===== src/rtl/pa_qparam_loader.sv =====
// pa_qparam_loader: fetches shift/multiplier/bias words per channel into the
// PE-array requantization buffers. Optional macro: PA_QPARAM_ZERO_FILL_EN.
module pa_qparam_loader #(
   parameter int CH    = 16,
   parameter int IDX_W = 4,
   parameter int AW    = 32
) (
   input  logic             clk,
   input  logic             rst,
   input  logic             start,
   input  logic             abort,
   input  logic [31:0]      num_ch,
   input  logic [AW-1:0]    shift_base,
   input  logic [AW-1:0]    multi_base,
   input  logic [AW-1:0]    bias_base,
   output logic [AW-1:0]    rd_addr,
   output logic             rd_acq,
   input  logic             rd_rdy,
   input  logic [31:0]      rd_data,
   output logic             buf_wr,
   output logic [1:0]       buf_wr_sel,
   output logic [IDX_W-1:0] buf_idx,
   output logic [31:0]      buf_data,
   output logic             busy,
   output logic             done
);

   localparam int NW = IDX_W + 1;
   localparam logic [NW-1:0] N_MAX = NW'(CH);
   localparam logic [IDX_W-1:0] IDX_LAST = IDX_W'(CH - 1);

   typedef enum logic [1:0] {
      IDLE  = 2'd0,
      FETCH = 2'd1,
      FILL  = 2'd2,
      DONE  = 2'd3
   } state_t;

   typedef enum logic [1:0] {
      SHIFT = 2'b00,
      MULTI = 2'b01,
      BIAS  = 2'b10
   } grp_t;

   state_t           state, state_nx;
   grp_t             grp, grp_nx, grp_adv;
   logic [IDX_W-1:0] idx, idx_nx, idx_inc;
   logic [NW-1:0]    n, n_nx, n_in;
   logic [AW-1:0]    sb, sb_nx;
   logic [AW-1:0]    mb, mb_nx;
   logic [AW-1:0]    bb, bb_nx;
   logic [AW-1:0]    base_cur, base_adv;
   logic [AW-1:0]    addr_nx;
   logic             acq_nx;
   logic             wr_nx;
   logic [1:0]       sel_nx;
   logic [IDX_W-1:0] bidx_nx;
   logic [31:0]      bdata_nx;
   logic             busy_nx;
   logic             done_nx;
   logic             xfer;
   logic             last;
   logic             adv;

   // Group-dependent helpers: current base, following group and its base.
   always_comb begin
      base_cur = bb;
      grp_adv  = BIAS;
      unique case (grp)
         SHIFT: begin
            base_cur = sb;
            grp_adv  = MULTI;
         end
         MULTI: begin
            base_cur = mb;
            grp_adv  = BIAS;
         end
         default: begin
            base_cur = bb;
            grp_adv  = BIAS;
         end
      endcase
      base_adv = (grp_adv == MULTI) ? mb : bb;
   end

   assign xfer    = rd_acq & rd_rdy;
   assign idx_inc = idx + IDX_W'(1);
   assign last    = ({1'b0, idx} == (n - NW'(1)));
   assign n_in    = (num_ch > 32'(CH)) ? N_MAX : num_ch[NW-1:0];

   // Next-state and next-output logic; every output is registered.
   always_comb begin
      state_nx = state;
      grp_nx   = grp;
      idx_nx   = idx;
      n_nx     = n;
      sb_nx    = sb;
      mb_nx    = mb;
      bb_nx    = bb;
      addr_nx  = rd_addr;
      acq_nx   = rd_acq;
      wr_nx    = 1'b0;
      sel_nx   = buf_wr_sel;
      bidx_nx  = buf_idx;
      bdata_nx = buf_data;
      busy_nx  = busy;
      done_nx  = 1'b0;
      adv      = 1'b0;

      if (abort && state != IDLE) begin
         // Abort wins over rd_rdy: no transfer is taken this cycle.
         state_nx = IDLE;
         acq_nx   = 1'b0;
         busy_nx  = 1'b0;
      end else begin
         unique case (state)
            IDLE: begin
               acq_nx  = 1'b0;
               busy_nx = 1'b0;
               if (start) begin
                  n_nx    = n_in;
                  sb_nx   = shift_base;
                  mb_nx   = multi_base;
                  bb_nx   = bias_base;
                  grp_nx  = SHIFT;
                  idx_nx  = '0;
                  busy_nx = 1'b1;
                  if (n_in == '0) begin
                     state_nx = DONE;
                  end else begin
                     state_nx = FETCH;
                     acq_nx   = 1'b1;
                     addr_nx  = shift_base;
                  end
               end
            end
            FETCH: begin
               if (xfer) begin
                  wr_nx    = 1'b1;
                  sel_nx   = grp;
                  bidx_nx  = idx;
                  bdata_nx = rd_data;
                  if (!last) begin
                     idx_nx  = idx_inc;
                     addr_nx = base_cur + AW'({idx_inc, 2'b00});
                  end else begin
`ifdef PA_QPARAM_ZERO_FILL_EN
                     if (n != N_MAX) begin
                        state_nx = FILL;
                        idx_nx   = idx_inc;
                        acq_nx   = 1'b0;
                     end else begin
                        adv = 1'b1;
                     end
`else
                     adv = 1'b1;
`endif
                  end
               end
            end
`ifdef PA_QPARAM_ZERO_FILL_EN
            FILL: begin
               acq_nx   = 1'b0;
               wr_nx    = 1'b1;
               sel_nx   = grp;
               bidx_nx  = idx;
               bdata_nx = '0;
               if (idx == IDX_LAST) begin
                  adv = 1'b1;
               end else begin
                  idx_nx = idx_inc;
               end
            end
`endif
            DONE: begin
               state_nx = IDLE;
               acq_nx   = 1'b0;
               busy_nx  = 1'b0;
               done_nx  = 1'b1;
            end
            default: begin
               state_nx = IDLE;
               acq_nx   = 1'b0;
               busy_nx  = 1'b0;
            end
         endcase

         // Group finished: move to the next region or wrap up after biases.
         if (adv) begin
            if (grp == BIAS) begin
               state_nx = DONE;
               acq_nx   = 1'b0;
            end else begin
               state_nx = FETCH;
               grp_nx   = grp_adv;
               idx_nx   = '0;
               acq_nx   = 1'b1;
               addr_nx  = base_adv;
            end
         end
      end
   end

   // State, context and output registers with synchronous reset.
   always_ff @(posedge clk) begin
      if (rst) begin
         state      <= IDLE;
         grp        <= SHIFT;
         idx        <= '0;
         n          <= '0;
         sb         <= '0;
         mb         <= '0;
         bb         <= '0;
         rd_addr    <= '0;
         rd_acq     <= 1'b0;
         buf_wr     <= 1'b0;
         buf_wr_sel <= 2'b00;
         buf_idx    <= '0;
         buf_data   <= '0;
         busy       <= 1'b0;
         done       <= 1'b0;
      end else begin
         state      <= state_nx;
         grp        <= grp_nx;
         idx        <= idx_nx;
         n          <= n_nx;
         sb         <= sb_nx;
         mb         <= mb_nx;
         bb         <= bb_nx;
         rd_addr    <= addr_nx;
         rd_acq     <= acq_nx;
         buf_wr     <= wr_nx;
         buf_wr_sel <= sel_nx;
         buf_idx    <= bidx_nx;
         buf_data   <= bdata_nx;
         busy       <= busy_nx;
         done       <= done_nx;
      end
   end

endmodule


===== config.mk =====
export PLATFORM = asap7
export DESIGN_NAME = pa_qparam_loader
export DESIGN_NICKNAME = d
export VERILOG_FILES = /design/src/rtl/pa_qparam_loader.sv
export SDC_FILE = /design/constraint.sdc
export NUM_CORES = 1
export LEC_CHECK = 0
export BUFFER_PORTS_ARGS = -buffer_cell BUFx4_ASAP7_75t_R
export CAP_MARGIN = 20
export CORE_MARGIN = 2
export CORE_UTILIZATION = 45
export CORNER = WC
export DETAILED_ROUTE_END_ITERATION = 10
export PLACE_DENSITY = 0.73
export SYNTH_ARGS = -nofsm -noshare
export SYNTH_HDL_FRONTEND = slang
export SYNTH_SLANG_ARGS = --single-unit

===== constraint.sdc =====
# times in ps, capacitances in fF
create_clock -name clk -period 610 [get_ports clk]
set_clock_uncertainty 5 [all_clocks]
set_input_delay 152.5 -clock clk [delete_from_list [all_inputs] [get_ports clk]]
set_output_delay 152.5 -clock clk [all_outputs]
set_load 1 [all_outputs]

===== asap7_excerpts/config.mk =====
# Excerpt of asap7/config.mk
# A value set with ?= is a default, which the design's own settings replace.
export DONT_USE_CELLS          = *x1p*_ASAP7* *xp*_ASAP7*
export DONT_USE_CELLS          += SDF* ICG*
export IO_PLACER_H             ?= M4
export IO_PLACER_V             ?= M5
export PLACE_DENSITY ?= 0.60
export MIN_ROUTING_LAYER       ?= M2
export MIN_CLK_ROUTING_LAYER   ?= M4
export MAX_ROUTING_LAYER       ?= M7

===== asap7_excerpts/tech.lef =====
# Excerpt of asap7/lef/asap7_tech_1x_201209.lef
LAYER M1
  TYPE ROUTING ;
  DIRECTION VERTICAL ;
  PITCH 0.036 ;
  WIDTH 0.018 ;
END M1
LAYER M2
  TYPE ROUTING ;
  DIRECTION HORIZONTAL ;
  WIDTH 0.018 ;
  PITCH 0.045 0.036 ;
END M2
LAYER M3
  TYPE ROUTING ;
  DIRECTION VERTICAL ;
  PITCH 0.036 ;
  WIDTH 0.018 ;
END M3
LAYER M4
  TYPE ROUTING ;
  DIRECTION HORIZONTAL ;
  PITCH 0.048 ;
  WIDTH 0.024 ;
END M4
LAYER M5
  TYPE ROUTING ;
  DIRECTION VERTICAL ;
  PITCH 0.048 ;
  WIDTH 0.024 ;
END M5
LAYER M6
  TYPE ROUTING ;
  DIRECTION HORIZONTAL ;
  PITCH 0.064 ;
  WIDTH 0.032 ;
END M6
LAYER M7
  TYPE ROUTING ;
  DIRECTION VERTICAL ;
  PITCH 0.064 ;
  WIDTH 0.032 ;
  TYPE ROUTING ;
  DIRECTION VERTICAL ;
END M7
# Excerpt of asap7/lef/asap7sc7p5t_28_R_1x_220121a.lef
SITE asap7sc7p5t
  CLASS CORE ;
  SIZE 0.054 BY 0.270 ;
END asap7sc7p5t

===== asap7_excerpts/setRC.tcl =====
# Excerpt of asap7/setRC.tcl
# kohm/um and fF/um, for estimates until the routed wires are extracted.
set_layer_rc -layer M2 -resistance 4.62311E-02 -capacitance 1.84542E-01
set_layer_rc -layer M3 -resistance 3.63251E-02 -capacitance 1.53955E-01
set_layer_rc -layer M4 -resistance 2.03083E-02 -capacitance 1.89434E-01
set_layer_rc -layer M5 -resistance 1.93005E-02 -capacitance 1.71593E-01
set_layer_rc -layer M6 -resistance 1.18619E-02 -capacitance 1.76146E-01
set_layer_rc -layer M7 -resistance 1.25311E-02 -capacitance 1.47030E-01
set_wire_rc -signal -resistance 3.23151E-02 -capacitance 1.73323E-01
set_wire_rc -clock -resistance 5.13971E-02 -capacitance 1.44549E-01

===== asap7_excerpts/cells.lib =====
/* Parts of the Liberty data used for synthesis and timing (excerpt, values as in the source). It
   holds, for a selection of cell families, the type with the most total area after synthesis of run
   1. It also covers part of the worst setup path after synthesis of run 1. Some of that path's arcs
   have their delay table, in full. All files have the units and conditions of the first. Everything
   else is left out. */
/* asap7/lib/NLDM/asap7sc7p5t_AO_RVT_SS_nldm_211120.lib.gz */
library (asap7sc7p5t_AO_RVT_SS_nldm_211120) {
  delay_model : table_lookup;
  capacitive_load_unit (1,ff);
  leakage_power_unit : "1pW";
  time_unit : "1ps";
  voltage_unit : "1V";
  nom_temperature : 100;
  nom_voltage : 0.63;
  operating_conditions (PVT_0P63V_100C) {
    process : 1;
    temperature : 100;
    voltage : 0.63;
  }
  lu_table_template (delay_template_7x7_x1) {
    variable_1 : input_net_transition;
    variable_2 : total_output_net_capacitance;
  }
  cell (AO21x1_ASAP7_75t_R) {
    area : 0.08748;
    pin (Y) {
      direction : output;
      function : "(A1 * A2) + (B)";
      max_capacitance : 46.08;
      timing () {
        related_pin : "A2";
        timing_sense : positive_unate;
        timing_type : combinational;
        cell_rise (delay_template_7x7_x1) {
          index_1 ("5, 10, 20, 40, 80, 160, 320");
          index_2 ("0.72, 1.44, 2.88, 5.76, 11.52, 23.04, 46.08");
          values ( \
            "24.4655, 29.6977, 39.3113, 57.8986, 94.7772, 168.357, 315.449", \
            "25.9485, 31.1672, 40.7861, 59.387, 96.265, 169.87, 316.949", \
            "29.2245, 34.4322, 44.0687, 62.605, 99.4946, 173.092, 320.203", \
            "34.8006, 40.0565, 49.6817, 68.3356, 105.252, 178.875, 325.962", \
            "42.3147, 47.6701, 57.4692, 76.366, 113.337, 186.941, 334.056", \
            "53.1456, 58.6693, 68.5221, 87.3676, 124.479, 198.424, 345.4", \
            "67.5889, 73.6681, 83.787, 102.76, 139.896, 213.751, 361.178" \
          );
        }
      }
    }
    pin (A1) {
      direction : input;
      capacitance : 0.514506;
    }
    pin (A2) {
      direction : input;
      capacitance : 0.528252;
    }
    pin (B) {
      direction : input;
      capacitance : 0.529141;
    }
  }
}
/* asap7/lib/NLDM/asap7sc7p5t_INVBUF_RVT_SS_nldm_220122.lib.gz */
library (asap7sc7p5t_INVBUF_RVT_SS_nldm_211120) {
  lu_table_template (delay_template_7x7_x1) {
    variable_1 : input_net_transition;
    variable_2 : total_output_net_capacitance;
  }
  cell (BUFx2_ASAP7_75t_R) {
    area : 0.0729;
    leakage_power () {
      value : 1885.9;
    }
    pin (Y) {
      direction : output;
      function : "A";
      max_capacitance : 92.16;
      timing () {
        related_pin : "A";
        timing_sense : positive_unate;
        timing_type : combinational;
        cell_fall (delay_template_7x7_x1) {
          index_1 ("5, 10, 20, 40, 80, 160, 320");
          index_2 ("1.44, 2.88, 5.76, 11.52, 23.04, 46.08, 92.16");
          values ( \
            "27.6902, 32.3373, 40.2369, 54.6986, 82.7959, 138.678, 250.223", \
            "29.3422, 33.9744, 41.8852, 56.3616, 84.4575, 140.361, 251.908", \
            "32.9584, 37.607, 45.5072, 60.0092, 88.1342, 144.035, 255.588", \
            "39.9892, 44.6455, 52.5143, 66.8659, 94.9252, 150.788, 262.339", \
            "51.0861, 56.051, 64.2226, 78.8034, 106.827, 162.144, 273.686", \
            "65.5947, 71.0918, 79.6918, 94.6481, 122.853, 178.479, 288.892", \
            "84.2326, 90.3932, 99.7744, 115.247, 143.56, 199.475, 310.949" \
          );
        }
      }
    }
    pin (A) {
      direction : input;
      capacitance : 0.5065;
    }
  }
  cell (INVx1_ASAP7_75t_R) {
    area : 0.04374;
    leakage_power () {
      value : 707.158;
    }
    pin (Y) {
      direction : output;
      function : "!A";
      max_capacitance : 46.08;
    }
    pin (A) {
      direction : input;
      capacitance : 0.578766;
    }
  }
}
/* asap7/lib/NLDM/asap7sc7p5t_OA_RVT_SS_nldm_211120.lib.gz */
library (asap7sc7p5t_OA_RVT_SS_nldm_211120) {
  cell (OA211x2_ASAP7_75t_R) {
    area : 0.11664;
    leakage_power () {
      value : 2244.72;
    }
    pin (Y) {
      direction : output;
      function : "(A1 * B * C) + (A2 * B * C)";
      max_capacitance : 92.16;
    }
    pin (A1) {
      direction : input;
      capacitance : 0.452518;
    }
    pin (A2) {
      direction : input;
      capacitance : 0.481403;
    }
    pin (B) {
      direction : input;
      capacitance : 0.364942;
    }
    pin (C) {
      direction : input;
      capacitance : 0.375156;
    }
  }
}
/* asap7/lib/NLDM/asap7sc7p5t_SEQ_RVT_SS_nldm_220123.lib */
library (asap7sc7p5t_SEQ_RVT_SS_nldm_220123) {
  cell (DFFHQNx1_ASAP7_75t_R) {
    area : 0.2916;
    leakage_power () {
      value : 3148.24;
    }
    pin (QN) {
      direction : output;
      function : "IQN";
      max_capacitance : 46.08;
    }
    pin (CLK) {
      direction : input;
      capacitance : 0.446638;
    }
    pin (D) {
      direction : input;
      capacitance : 0.524726;
    }
    ff (IQN,IQNN) {
      clocked_on : "CLK";
      next_state : "!D";
    }
  }
}
/* asap7/lib/NLDM/asap7sc7p5t_SIMPLE_RVT_SS_nldm_211120.lib.gz */
library (asap7sc7p5t_SIMPLE_RVT_SS_nldm_211120) {
  cell (NAND2x1_ASAP7_75t_R) {
    area : 0.08748;
    leakage_power () {
      value : 1019.9;
    }
    pin (Y) {
      direction : output;
      function : "(!A) + (!B)";
      max_capacitance : 46.08;
    }
    pin (A) {
      direction : input;
      capacitance : 0.924899;
    }
    pin (B) {
      direction : input;
      capacitance : 0.924444;
    }
  }
}

# Use of the excerpt's cells after synthesis of run 1
# synth_cell_usage
cell_type	count	total_area_um2
DFFHQNx1	183	53.363
OA211x2	170	19.829
BUFx2	234	17.059
NAND2x1	115	10.060
INVx1	137	5.992
AO21x1	45	3.937
other types (39)	463	52.459
total	1347	162.698

# Worst setup path after synthesis of run 1, arc by arc
# Ideal clock, no wire load.
# synth_launch
kind	register -> register
launch_clock_arrival_ps	0.0
# synth_path_arcs
cell_type	pins	edges	input_transition_ps	fanout	output_load_fF	arc_delay_ps	out_arrival_ps
DFFHQNx1	CLK -> QN	rise -> fall	0.0	1	0.95	69.8	69.8
BUFx4f	A -> Y	fall -> fall	33.6	7	5.22	39.9	109.7
BUFx2	A -> Y	fall -> fall	20.7	10	7.00	48.9	158.5
AND2x2	B -> Y	fall -> fall	41.5	2	1.59	41.8	200.3
AO211x2	B -> Y	fall -> fall	16.5	4	2.31	41.8	242.1
NAND2x1	A -> Y	fall -> rise	21.7	1	1.39	25.4	267.5
FAx1	CI -> CON	rise -> fall	31.6	2	1.91	39.5	307.0
AOI21x1	B -> Y	fall -> rise	56.6	1	0.82	28.2	335.2
OA31x2	A2 -> Y	rise -> rise	34.1	5	3.54	55.3	390.5
AND4x2	D -> Y	rise -> rise	35.6	3	2.22	62.0	452.5
BUFx6f	A -> Y	rise -> rise	32.3	10	6.87	35.2	487.7
AND3x1	A -> Y	rise -> rise	22.9	2	2.33	49.4	537.1
XOR2x1	B -> Y	rise -> rise	42.9	1	0.53	35.6	572.7
AO21x1	A2 -> Y	rise -> rise	22.5	1	0.38	27.4	600.1
OA211x2	C -> Y	rise -> rise	13.6	1	0.59	37.7	637.8
BUFx3	A -> Y	rise -> rise	16.8	1	0.52	23.6	661.4
# synth_path_end
arrival_time_ps	661.4
required_time_ps	577.7
slack_ps	-83.7

==> results of run 1 <==
critical path: stages, from the launching register on:
cell	delay, ps
DFFHQNx3	124
BUFx6f	55
AND2x2	40
AO211x2	37
AO22x1	51
OR4x1	71
AO211x2	39
OA31x2	53
OR3x1	55
AO32x1	52
OA31x2	37
layout make-up:
| type | count | area [µm²] | area share |
|---|---|---|---|
| repair buffers | 377 | 37.00 | 0.1927 |
| multi-input cells | 777 | 85.44 | 0.4448 |
| flip-flops and latches | 183 | 53.41 | 0.2780 |
| clock buffers | 23 | 4.884 | 0.02543 |
| inverters | 139 | 6.226 | 0.03241 |
| well taps | 138 | 4.024 | 0.02095 |
| clock inverters | 9 | 1.094 | 0.005693 |
cells in the final DEF (no fill, tap or decap), types with 4 or more instances in the layout:
cell	instances
AND2x2	41
AND3x1	30
BUFx2	90
OR4x1	11
AND4x1	4
AO211x2	12
OR3x1	61
BUFx3	17
AO22x1	5
OA22x2	18
OAI22x1	10
NAND3x1	4
NOR2x1	20
DFFHQNx1	181
AO21x1	45
AO32x1	12
OA21x2	54
INVx1	134
NOR3x1	4
OR2x2	55
XNOR2x2	12
XOR2x2	6
BUFx5	4
BUFx4	239
AOI21x1	15
OA211x2	170
NAND2x1	113
BUFx10	18
BUFx6f	27
AOI22x1	10
OA222x2	9
OAI21x1	7
AO221x1	20
how the worst min path moves through the flow:
stage                start           to  slack, ps
2_1_floorplan  rd_addr[17]  rd_addr[17]         77
3_3_place_gp   rd_addr[17]  rd_addr[17]         80
3_5_place_dp   rd_addr[17]  rd_addr[17]         81
4_1_cts          num_ch[0]         n[0]         56
5_1_grt          num_ch[0]         n[0]         49
6_report         num_ch[0]         n[0]         61
state kept, by name, indices dropped and copies added (netlist names), 2 cells and up:
name        count
buf_wr_sel      2
n               5
state           2
buf_idx         4
grp             2
idx             4
bb             32
mb             32
sb             32
buf_data       32
rd_addr        32
routing by layer:
layer | up-vias | share of wire | track usage
M6 | 0 | 0 | 0
M7 | - | 0 | 0
M1 | 4833 | - | -
M3 | 977 | 0.40 | 0.1573
M5 | 0 | 0.044 | 0.02979
M2 | 6740 | 0.40 | 0.2306
M4 | 154 | 0.15 | 0.05417
through the flow:
stage | area, µm² | setup slack (ps) | std cells | hold slack, ps | total power (µW)
after floorplan | 163.6 | -51.71 | 1347 | 77.47 | 439.6
after global placement | 184.2 | -90.22 | 1603 | 80.24 | 476.2
after detailed placement | 184.2 | -90.11 | 1603 | 80.63 | 477.5
after CTS | 191.0 | -21.23 | 1640 | 56.18 | 721.5
after global routing | 192.1 | -36.21 | 1646 | 49.40 | 739.1
final | 192.1 | -21.33 | 1646 | 61.39 | 720.7
cell families (layout without fill, tap and decap cells):
group	Yosys count	after routing	share of synthesized area
AOI/OAI and AO/OA	397	397	0.2990
xor gates and xnor gates	20	20	0.01989
adders and majority gates	2	2	0.002061
buffers and inverters	387	548	0.1510
DFF	183	183	0.3280
and+or+nand+nor	358	358	0.2001
where the power goes:
| group | internal [µW] | switching [µW] | total (µW) |
|---|---|---|---|
| registers | 302 | 12.9 | 316 |
| clock network | 139 | 112 | 251 |
| logic | 90.6 | 61.5 | 154 |
| total | 532 | 186 | 721 |
repair_timing:
| action | CTS | global route |
|---|---|---|
| setup endpoints to repair | 25 | 29 |
| pin swaps | 10 | 11 |
| setup buffers | 5 | 6 |
| gates resized for setup | 13 | 11 |
==> flow_metrics.env, run 1 <==
export IMPL_grt_start_max_net_pins=70
export IMPL_clock_path_buffers=2
export IMPL_final_util=0.5440
export IMPL_htree_levels=4
export IMPL_nets=1661
export IMPL_synth_most_common_cell="BUFx2"
export IMPL_avgSynthCellArea_um2=0.1208
export IMPL_async_flop_share=0
export IMPL_irDropWorstVdd_v=0.001540
export IMPL_vias_per_cell=7.718
export IMPL_tightestPinTransition_ps=188.0
export IMPL_ys_types=45
export IMPL_antenna_left=0
export IMPL_critical_path_required_ps=728
export IMPL_period_minus_slack_ps=631.3
export IMPL_grt_setup_unrepaired="yes"
export IMPL_syn_inst=1347
export IMPL_clock_latency_ps=132
export IMPL_period_share=1.035
export IMPL_r2r_start="grp[0]"
export IMPL_coreArea_um2=353.1
export IMPL_dr_pass1_iters=4
export IMPL_track_usage=0.09530
export IMPL_endpoint="rd_addr[29]"
export IMPL_portBuffers=238
export IMPL_p_per_area_mw_per_mm2=3752
export IMPL_worst_setup_path_type="flip-flop to flip-flop"
export IMPL_crit_arrival_ps=750
export IMPL_cts_tree="done"
export IMPL_wl_m2_mm=1.755
export IMPL_num_rows=69
export IMPL_cp_start_kind="flip-flop"
export IMPL_m4_length_um=667
export IMPL_cp_max_fo=26
export IMPL_synth_area_leaders="DFFHQNx1 (33%), OA211x2 (12%), BUFx2 (10%)"
export IMPL_start_util=0.4608
export IMPL_wire_per_inst_um=2.645
export IMPL_grt_pass1_wl_mm=6.383
export IMPL_setup_tns_ps=-134.4
export IMPL_wl_m3_mm=1.741
export IMPL_clock_sinks=183
export IMPL_area_growth_pct=18.06
export IMPL_drt_iter0_markers=426
export IMPL_synthTopCellsByCount="BUFx2 (234), DFFHQNx1 (183), OA211x2 (170), INVx1 (137), NAND2x1 (115)"
export IMPL_ioPinCount=239
export IMPL_vias=12700
export IMPL_ys_warnings_count=1
export IMPL_yosysTopAreaCellShare=0.3280
export IMPL_grt_pass1_vias=11060
export IMPL_slew_viol_final=0
export IMPL_violations="setup timing"
export IMPL_hold_viol_final=0
export IMPL_seq_area_frac_synth=0.3280
export IMPL_synth_area_leader_cell="DFFHQNx1"
export IMPL_antenna_cells=0
export IMPL_die_w_um=23.01
export IMPL_status="finished, violations left"
export IMPL_fin_ws_ps=-21.33
export IMPL_die_area_um2=529.6
export IMPL_synth_cell_area_um2=162.7
export IMPL_synth_ff_type="DFFHQNx1"
export IMPL_cts_buffers=17
export IMPL_drv_cap=0
export IMPL_rr_worst_depth=10
export IMPL_r2r_end="rd_addr[29]"
export IMPL_place_congestion=0.5836
export IMPL_leakage_uw=2.676
export IMPL_setup_viol=13
export IMPL_min_path_cells=2
export IMPL_nFillCells=1809
export IMPL_max_slew_margin=0.4125
export IMPL_place_hpwl_mm=3.384
export IMPL_grt_overflow=0
export IMPL_worst_hold_path_type="input port to flip-flop"
export IMPL_r2r_slack_ps=-21
export IMPL_path_clk_slew_ps=28
export IMPL_synth_seq_cells=183
export IMPL_cts_root_buf="BUFx4"
export IMPL_hold_buffers=0
export IMPL_syn_nets=1513
export IMPL_drive_above_1_share=0.5371
export IMPL_critPathCaptureType="flip-flop"
export IMPL_fmax_mhz=1584
export IMPL_finalWirelength_mm=4.354
export IMPL_drcViolationCount=0
export IMPL_die_h_um=23.01
export IMPL_cp_startpoint="grp[0]"
No activity file was read; power rests on OpenSTA's default activity.
==> run 2: changes to the inputs <==
CTS_BUF_LIST = BUFx2_ASAP7_75t_R   (was default)
TNS_END_PERCENT = 20   (was default)
==> run 2 against run 1 <==
  * The flow still finishes with violations (setup timing)
  * Die area unchanged
  * First-iteration DRC count is 3.8% higher
  * Hold slack worse by 26 ps
  * Combinational power about the same
  * Setup slack got worse by 9.9 ps
  * Wire length decreased by 0.57%
  * Sequential share of layout area up 0.68 points
  * Count of clock-buffer cells in the layout fell by 5
  * Cell area decreased by 2.4%
  * Critical endpoint unchanged
  * Largest power group unchanged
==> flow_metrics.env, run 2 (synthesis results as in run 1) <==
export IMPL_place_area_um2=183.3
export IMPL_finalWirelength_mm=4.329
export IMPL_cp_max_fo=25
export IMPL_hold_buffers=0
export IMPL_num_rows=69
export IMPL_hold_viol_final=0
export IMPL_wire_per_inst_um=2.648
export IMPL_antenna_left=0
export IMPL_fin_ws_ps=-31.24
export IMPL_final_cells=1635
export IMPL_grt_pass1_vias=11060
export IMPL_die_h_um=23.01
export IMPL_area_growth_pct=15.23
export IMPL_dpl_cell_count=1598
export IMPL_final_util=0.5309
export IMPL_worst_hold_path_type="input port to flip-flop"
export IMPL_antenna_cells=0
export IMPL_clock_sinks=183
export IMPL_critPathCaptureType="flip-flop"
export IMPL_setup_viol=29
export IMPL_crit_slowest_cell="DFFHQNx3"
export IMPL_violations="setup timing"
export IMPL_track_usage=0.09458
export IMPL_p_per_area_mw_per_mm2=3239
export IMPL_coreArea_um2=353.1
export IMPL_die_area_um2=529.6
export IMPL_status="finished, violations left"
export IMPL_tightestPinTransition_ps=214.2
export IMPL_mostFrequentLayoutCells="BUFx4 (239), DFFHQNx1 (181), OA211x2 (170), INVx1 (134), NAND2x1 (110)"
export IMPL_grt_setup_unrepaired="yes"
export IMPL_ioPinCount=239
export IMPL_start_util=0.4608
export IMPL_grt_overflow=0
export IMPL_irDropWorstVdd_v=0.001163
export IMPL_period_share=1.051
export IMPL_critical_path_required_ps=726
export IMPL_vias_per_cell=7.745
export IMPL_clock_latency_ps=143
export IMPL_crit_arrival_ps=757
export IMPL_drive_above_1_share=0.5344
export IMPL_drcViolationCount=0
export IMPL_vias=12660
export IMPL_drv_cap=0
export IMPL_period_minus_slack_ps=641.2
export IMPL_fmax_mhz=1559
export IMPL_die_w_um=23.01
export IMPL_slowest_delay_ps=137
export IMPL_crit_chain="BUFx6f, AND2x2, AO211x2, AO22x1, OR4x1, AO211x2, OA31x2, OR3x1, NOR3x1, OA31x2"
export IMPL_clock_path_buffers=2
export IMPL_drt_iter0_markers=442
export IMPL_fin_area_um2=187.5
export IMPL_setup_tns_ps=-367.5
export IMPL_nets=1650
export IMPL_max_slew_margin=0.3307
export IMPL_portBuffers=238
export IMPL_path_clk_slew_ps=78
export IMPL_dr_pass1_iters=4
export IMPL_cts_tree="done"
export IMPL_cts_root_buf="BUFx2"
export IMPL_place_congestion=0.5865
export IMPL_cts_buffers=17
export IMPL_grt_start_max_net_pins=65
export IMPL_grt_pass1_wl_mm=6.386
export IMPL_leakage_uw=2.557
export IMPL_worst_setup_path_type="flip-flop to flip-flop"
export IMPL_crit_buf_inv=1
export IMPL_place_hpwl_mm=3.369
export IMPL_cp_start_kind="flip-flop"
export IMPL_htree_levels=4
export IMPL_slew_viol_final=0
export IMPL_final_common_cell="BUFx4"
export IMPL_cp_top_family="compound AO/OA/AOI/OAI gates"
==> run 2: worst paths after layout <==
| path | to | slack [ps] | startpoint | cells past startpoint |
|---|---|---|---|---|
| min reg2reg | rd_addr[17] | 83 | rd_addr[17] | 1 |
| max reg2reg | rd_addr[29] | -31 | grp[0] | 10 |
| min | n[0] | 35 | num_ch[0] | 2 |
| max | rd_addr[29] | -31 | grp[0] | 10 |
==> run 2: area by class of cell <==
cell class	instances	area (µm²)
well taps	138	4.024
repair buffers	366	35.66
fillers	1861	165.6
flip-flops and latches	183	53.41
multi-input cells	777	85.37
clock inverters	14	1.473
clock buffers	18	1.312
inverters	139	6.226
==> run 2: where the power goes <==
group	switching [µW]	internal, µW	total [µW]	leakage (µW)
clock	105	34.7	139	0.0376
sequential	13.2	301	315	0.499
combinational	61.2	90.0	153	2.02
==> run 2: layer usage <==
layer	wire length [µm]	global-route usage
M7	0	0
M6	0	0
M5	209	0.03293
M4	605	0.04553
M3	1777	0.1590
M2	1736	0.2299
==> run 2: repair_timing <==
item / CTS / global route
pin swaps: 11 / 8
setup buffers: 2 / 1
cloned: 0 / 2
gates resized for setup: 15 / 9
endpoints found under the setup margin: 31 / 33
==> run 2: metrics by stage <==
stage | total power, µW | setup WS (ps) | hold WS (ps)
after CTS | 608.6 | -27.17 | 24.39
final | 607.3 | -31.24 | 35.33
after floorplan | 439.4 | -52.42 | 77.47
after detailed placement | 476.7 | -90.39 | 84.01
after global routing | 625.3 | -49.13 | 14.25
after global placement | 475.5 | -87.65 | 80.45
==> run 2: worst reg2reg max path, delay by kind of cell, from the launching register on <==
family | cells | stage delay [ps]
buffers and inverters | 1 | 54
AOI/OAI and AO/OA | 5 | 229
and+or+nand+nor | 4 | 199
DFF | 1 | 137
==> run 3: changes to the inputs <==
ABC_AREA = 1   (was default)
REMOVE_ABC_BUFFERS = 1   (was default)
==> run 3 against run 2 <==
  * The flow still finishes with violations (setup timing)
  * Non-clock buffer count up 3
  * Sequential share of layout area down 1.0 points
  * Cell area up 3.7%
  * Clock power is essentially flat
  * Register-to-register slack improved by 17 ps
  * Setup slack better by 17 ps
==> flow_metrics.env, run 3 <==
export IMPL_final_util=0.5685
export IMPL_switchingPower_uw=173.4
export IMPL_p_per_area_mw_per_mm2=2963
export IMPL_die_h_um=22.73
export IMPL_crit_path_frequent_cell="NAND2x1"
export IMPL_worst_hold_path_type="input port to flip-flop"
export IMPL_period_share=1.024
export IMPL_antenna_left=0
export IMPL_num_rows=68
export IMPL_dpl_cell_count=1717
export IMPL_min_path_cells=2
export IMPL_place_hpwl_mm=3.302
export IMPL_cts_root_buf="BUFx2"
export IMPL_max_slew_margin=0.3380
export IMPL_p_clk_frac=0.239
export IMPL_wire_per_inst_um=2.399
export IMPL_synth_ff_type="DFFHQNx1"
export IMPL_top_usage_layer="M2"
export IMPL_path_clk_slew_ps=80
export IMPL_fmax_mhz=1601
export IMPL_mostFrequentLayoutCells="BUFx4 (238), INVx1 (233), DFFHQNx1 (182), AO22x1 (125), BUFx2 (104)"
export IMPL_grt_pass1_vias=11770
export IMPL_cp_max_fo=6
export IMPL_slew_viol_final=0
export IMPL_grt_pass1_wl_mm=6.439
export IMPL_syn_inst=1311
export IMPL_combinationalPowerShare=0.225
export IMPL_synth_most_common_cell="INVx1"
export IMPL_drcViolationCount=0
export IMPL_grt_setup_unrepaired="yes"
export IMPL_final_cells=1762
export IMPL_hold_buffers=0
export IMPL_avgSynthCellArea_um2=0.1205
export IMPL_antenna_cells=0
export IMPL_critical_path_required_ps=725
export IMPL_cts_tree="done"
export IMPL_p_int_uw=400.0
export IMPL_clock_sinks=183
export IMPL_grt_overflow=0
export IMPL_setup_tns_ps=-198.7
export IMPL_vias_per_cell=7.085
export IMPL_async_flop_share=0
export IMPL_synth_cell_area_um2=157.9
export IMPL_period_minus_slack_ps=624.5
export IMPL_portBuffers=238
export IMPL_grt_use_m3=0.1923
export IMPL_drt_iter0_markers=154
export IMPL_crit_chain="BUFx2, AND2x4, BUFx4f, AOI21x1, NAND2x1, NAND2x1, AND2x2, NAND3x1, OAI21x1, NAND2x1, NAND2x1, AND3x1, OAI21x1, AOI21x1"
export IMPL_htree_levels=4
export IMPL_fin_hold_ws_ps=29.51
export IMPL_fin_ws_ps=-14.50
export IMPL_seq_area_frac_synth=0.3379
export IMPL_sequentialPowerShare=0.536
export IMPL_slowest_delay_ps=129
export IMPL_m2_usage=0.2168
export IMPL_ioPinCount=239
export IMPL_leakage_uw=2.648
export IMPL_rr_worst_depth=14
export IMPL_cts_buffers=17
export IMPL_crit_arrival_ps=740
export IMPL_track_usage=0.09888
export IMPL_area_growth_pct=23.13
export IMPL_critPathCaptureType="flip-flop"
export IMPL_hold_viol_final=0
export IMPL_grt_start_max_net_pins=103
export IMPL_clock_latency_ps=145
export IMPL_finalWirelength_mm=4.227
export IMPL_violations="setup timing"
export IMPL_dr_pass1_iters=4
export IMPL_synth_seq_cells=183
export IMPL_final_common_cell="BUFx4"
export IMPL_synth_area_leaders="DFFHQNx1 (34%), AO22x1 (10%), INVx1 (6.6%)"
export IMPL_yosysTopAreaCellShare=0.3379
export IMPL_start_util=0.4617
export IMPL_swShare=0.3010
export IMPL_synth_area_leader_cell="DFFHQNx1"
export IMPL_synthTopCellsByCount="INVx1 (239), DFFHQNx1 (183), AO22x1 (125), NOR2x1 (103), OA21x2 (95)"
export IMPL_vias=12480
export IMPL_setup_viol=22
export IMPL_crit_slowest_cell="DFFHQNx3"
export IMPL_place_congestion=0.5980
export IMPL_cp_start_kind="flip-flop"
export IMPL_die_w_um=22.73
export IMPL_irDropWorstVdd_v=0.001011
export IMPL_ys_warnings_count=1
export IMPL_drv_cap=0
export IMPL_gr_usage_m4=0.03280
export IMPL_ys_types=35
export IMPL_die_area_um2=516.7
export IMPL_clock_path_buffers=2
export IMPL_coreArea_um2=342.0
export IMPL_status="finished, violations left"
export IMPL_worst_setup_path_type="flip-flop to flip-flop"
export IMPL_nets=1779
export IMPL_tightestPinTransition_ps=211.9
export IMPL_drive_above_1_share=0.3641
[run 3: cell count changes in the layout (fill, tap and decap cells not counted), moves of 14 or more]
| cell | delta |
|---|---|
| AO221x1 | -18 |
| NOR2x2 | +14 |
| NOR2x1 | +77 |
| OR3x1 | -56 |
| AOI21x1 | +61 |
| AO21x1 | +25 |
| OR2x2 | -55 |
| OAI21x1 | +47 |
| OA22x2 | -17 |
| OA21x2 | +41 |
| INVx1 | +99 |
| AO22x1 | +120 |
| NAND2x1 | -36 |
| OA211x2 | -170 |
[run 3: final timing paths]
path	slack, ps	from	endpoint
max	-14	grp[1]	rd_addr[9]
min	30	multi_base[13]	mb[13]
min reg2reg	91	sb[0]	sb[0]
max reg2reg	-14	grp[1]	rd_addr[9]
[run 3: critical path: cells and delay by family (launching register included)]
kind / cells / cell delay [ps]
compound gates: 4 / 135
buf+inv: 2 / 78
flops: 1 / 129
simple gates: 8 / 247
[run 3: final cells by class]
cell class | count | area, µm²
fill | 1838 | 147.6
inverter | 244 | 10.89
timing repair buffer | 369 | 36.20
multi-input combinational | 798 | 87.23
sequential | 183 | 53.39
clock buffer | 17 | 1.239
clock inverter | 15 | 1.516
tap | 136 | 3.966
[run 3: layer usage]
layer  routed length (µm)  part of all wire
M2                   1514              0.36
M3                   1962              0.46
M4                    468              0.11
M5                    282             0.067
M6                      0                 0
M7                      0                 0
[run 3: power groups by stage]
stage | Sequential [µW] | Clock (µW) | Combinational [µW]
2_1_floorplan | 319 | 0 | 79.5
3_3_place_gp | 320 | 0 | 128
3_5_place_dp | 320 | 0 | 129
4_1_cts | 309 | 141 | 130
5_1_grt | 310 | 149 | 137
6_report | 309 | 138 | 130
[run 3: what timing repair did]
item | 4_1_cts | 5_1_grt
cloned | 1 | 0
setup buffers | 12 | 0
gates resized for setup | 32 | 7
setup endpoints to repair | 23 | 26
pin swaps | 23 | 16
hold endpoints to repair | 0 | 0
[run 3: kinds of logic after synthesis]
| logic type | share of synthesized area |
|---|---|
| AO/OA/AOI/OAI | 0.3337 |
| XOR/XNOR | 0.01117 |
| adder cells (fa/ha/maj) | 0.001293 |
| buffers and inverters | 0.1148 |
| flip-flops | 0.3379 |
| AND/OR/NAND/NOR | 0.2012 |
[run 3: through the flow]
step                      power (µW)  instance area (µm²)  setup slack [ps]
final                          576.1                194.4            -14.50
after global routing           595.9                194.4            -26.65
after detailed placement       448.7                188.9            -17.55
after global placement         447.8                188.9            -8.250
after floorplan                398.1                150.6            -412.0
after CTS                      579.7                194.1            -5.160
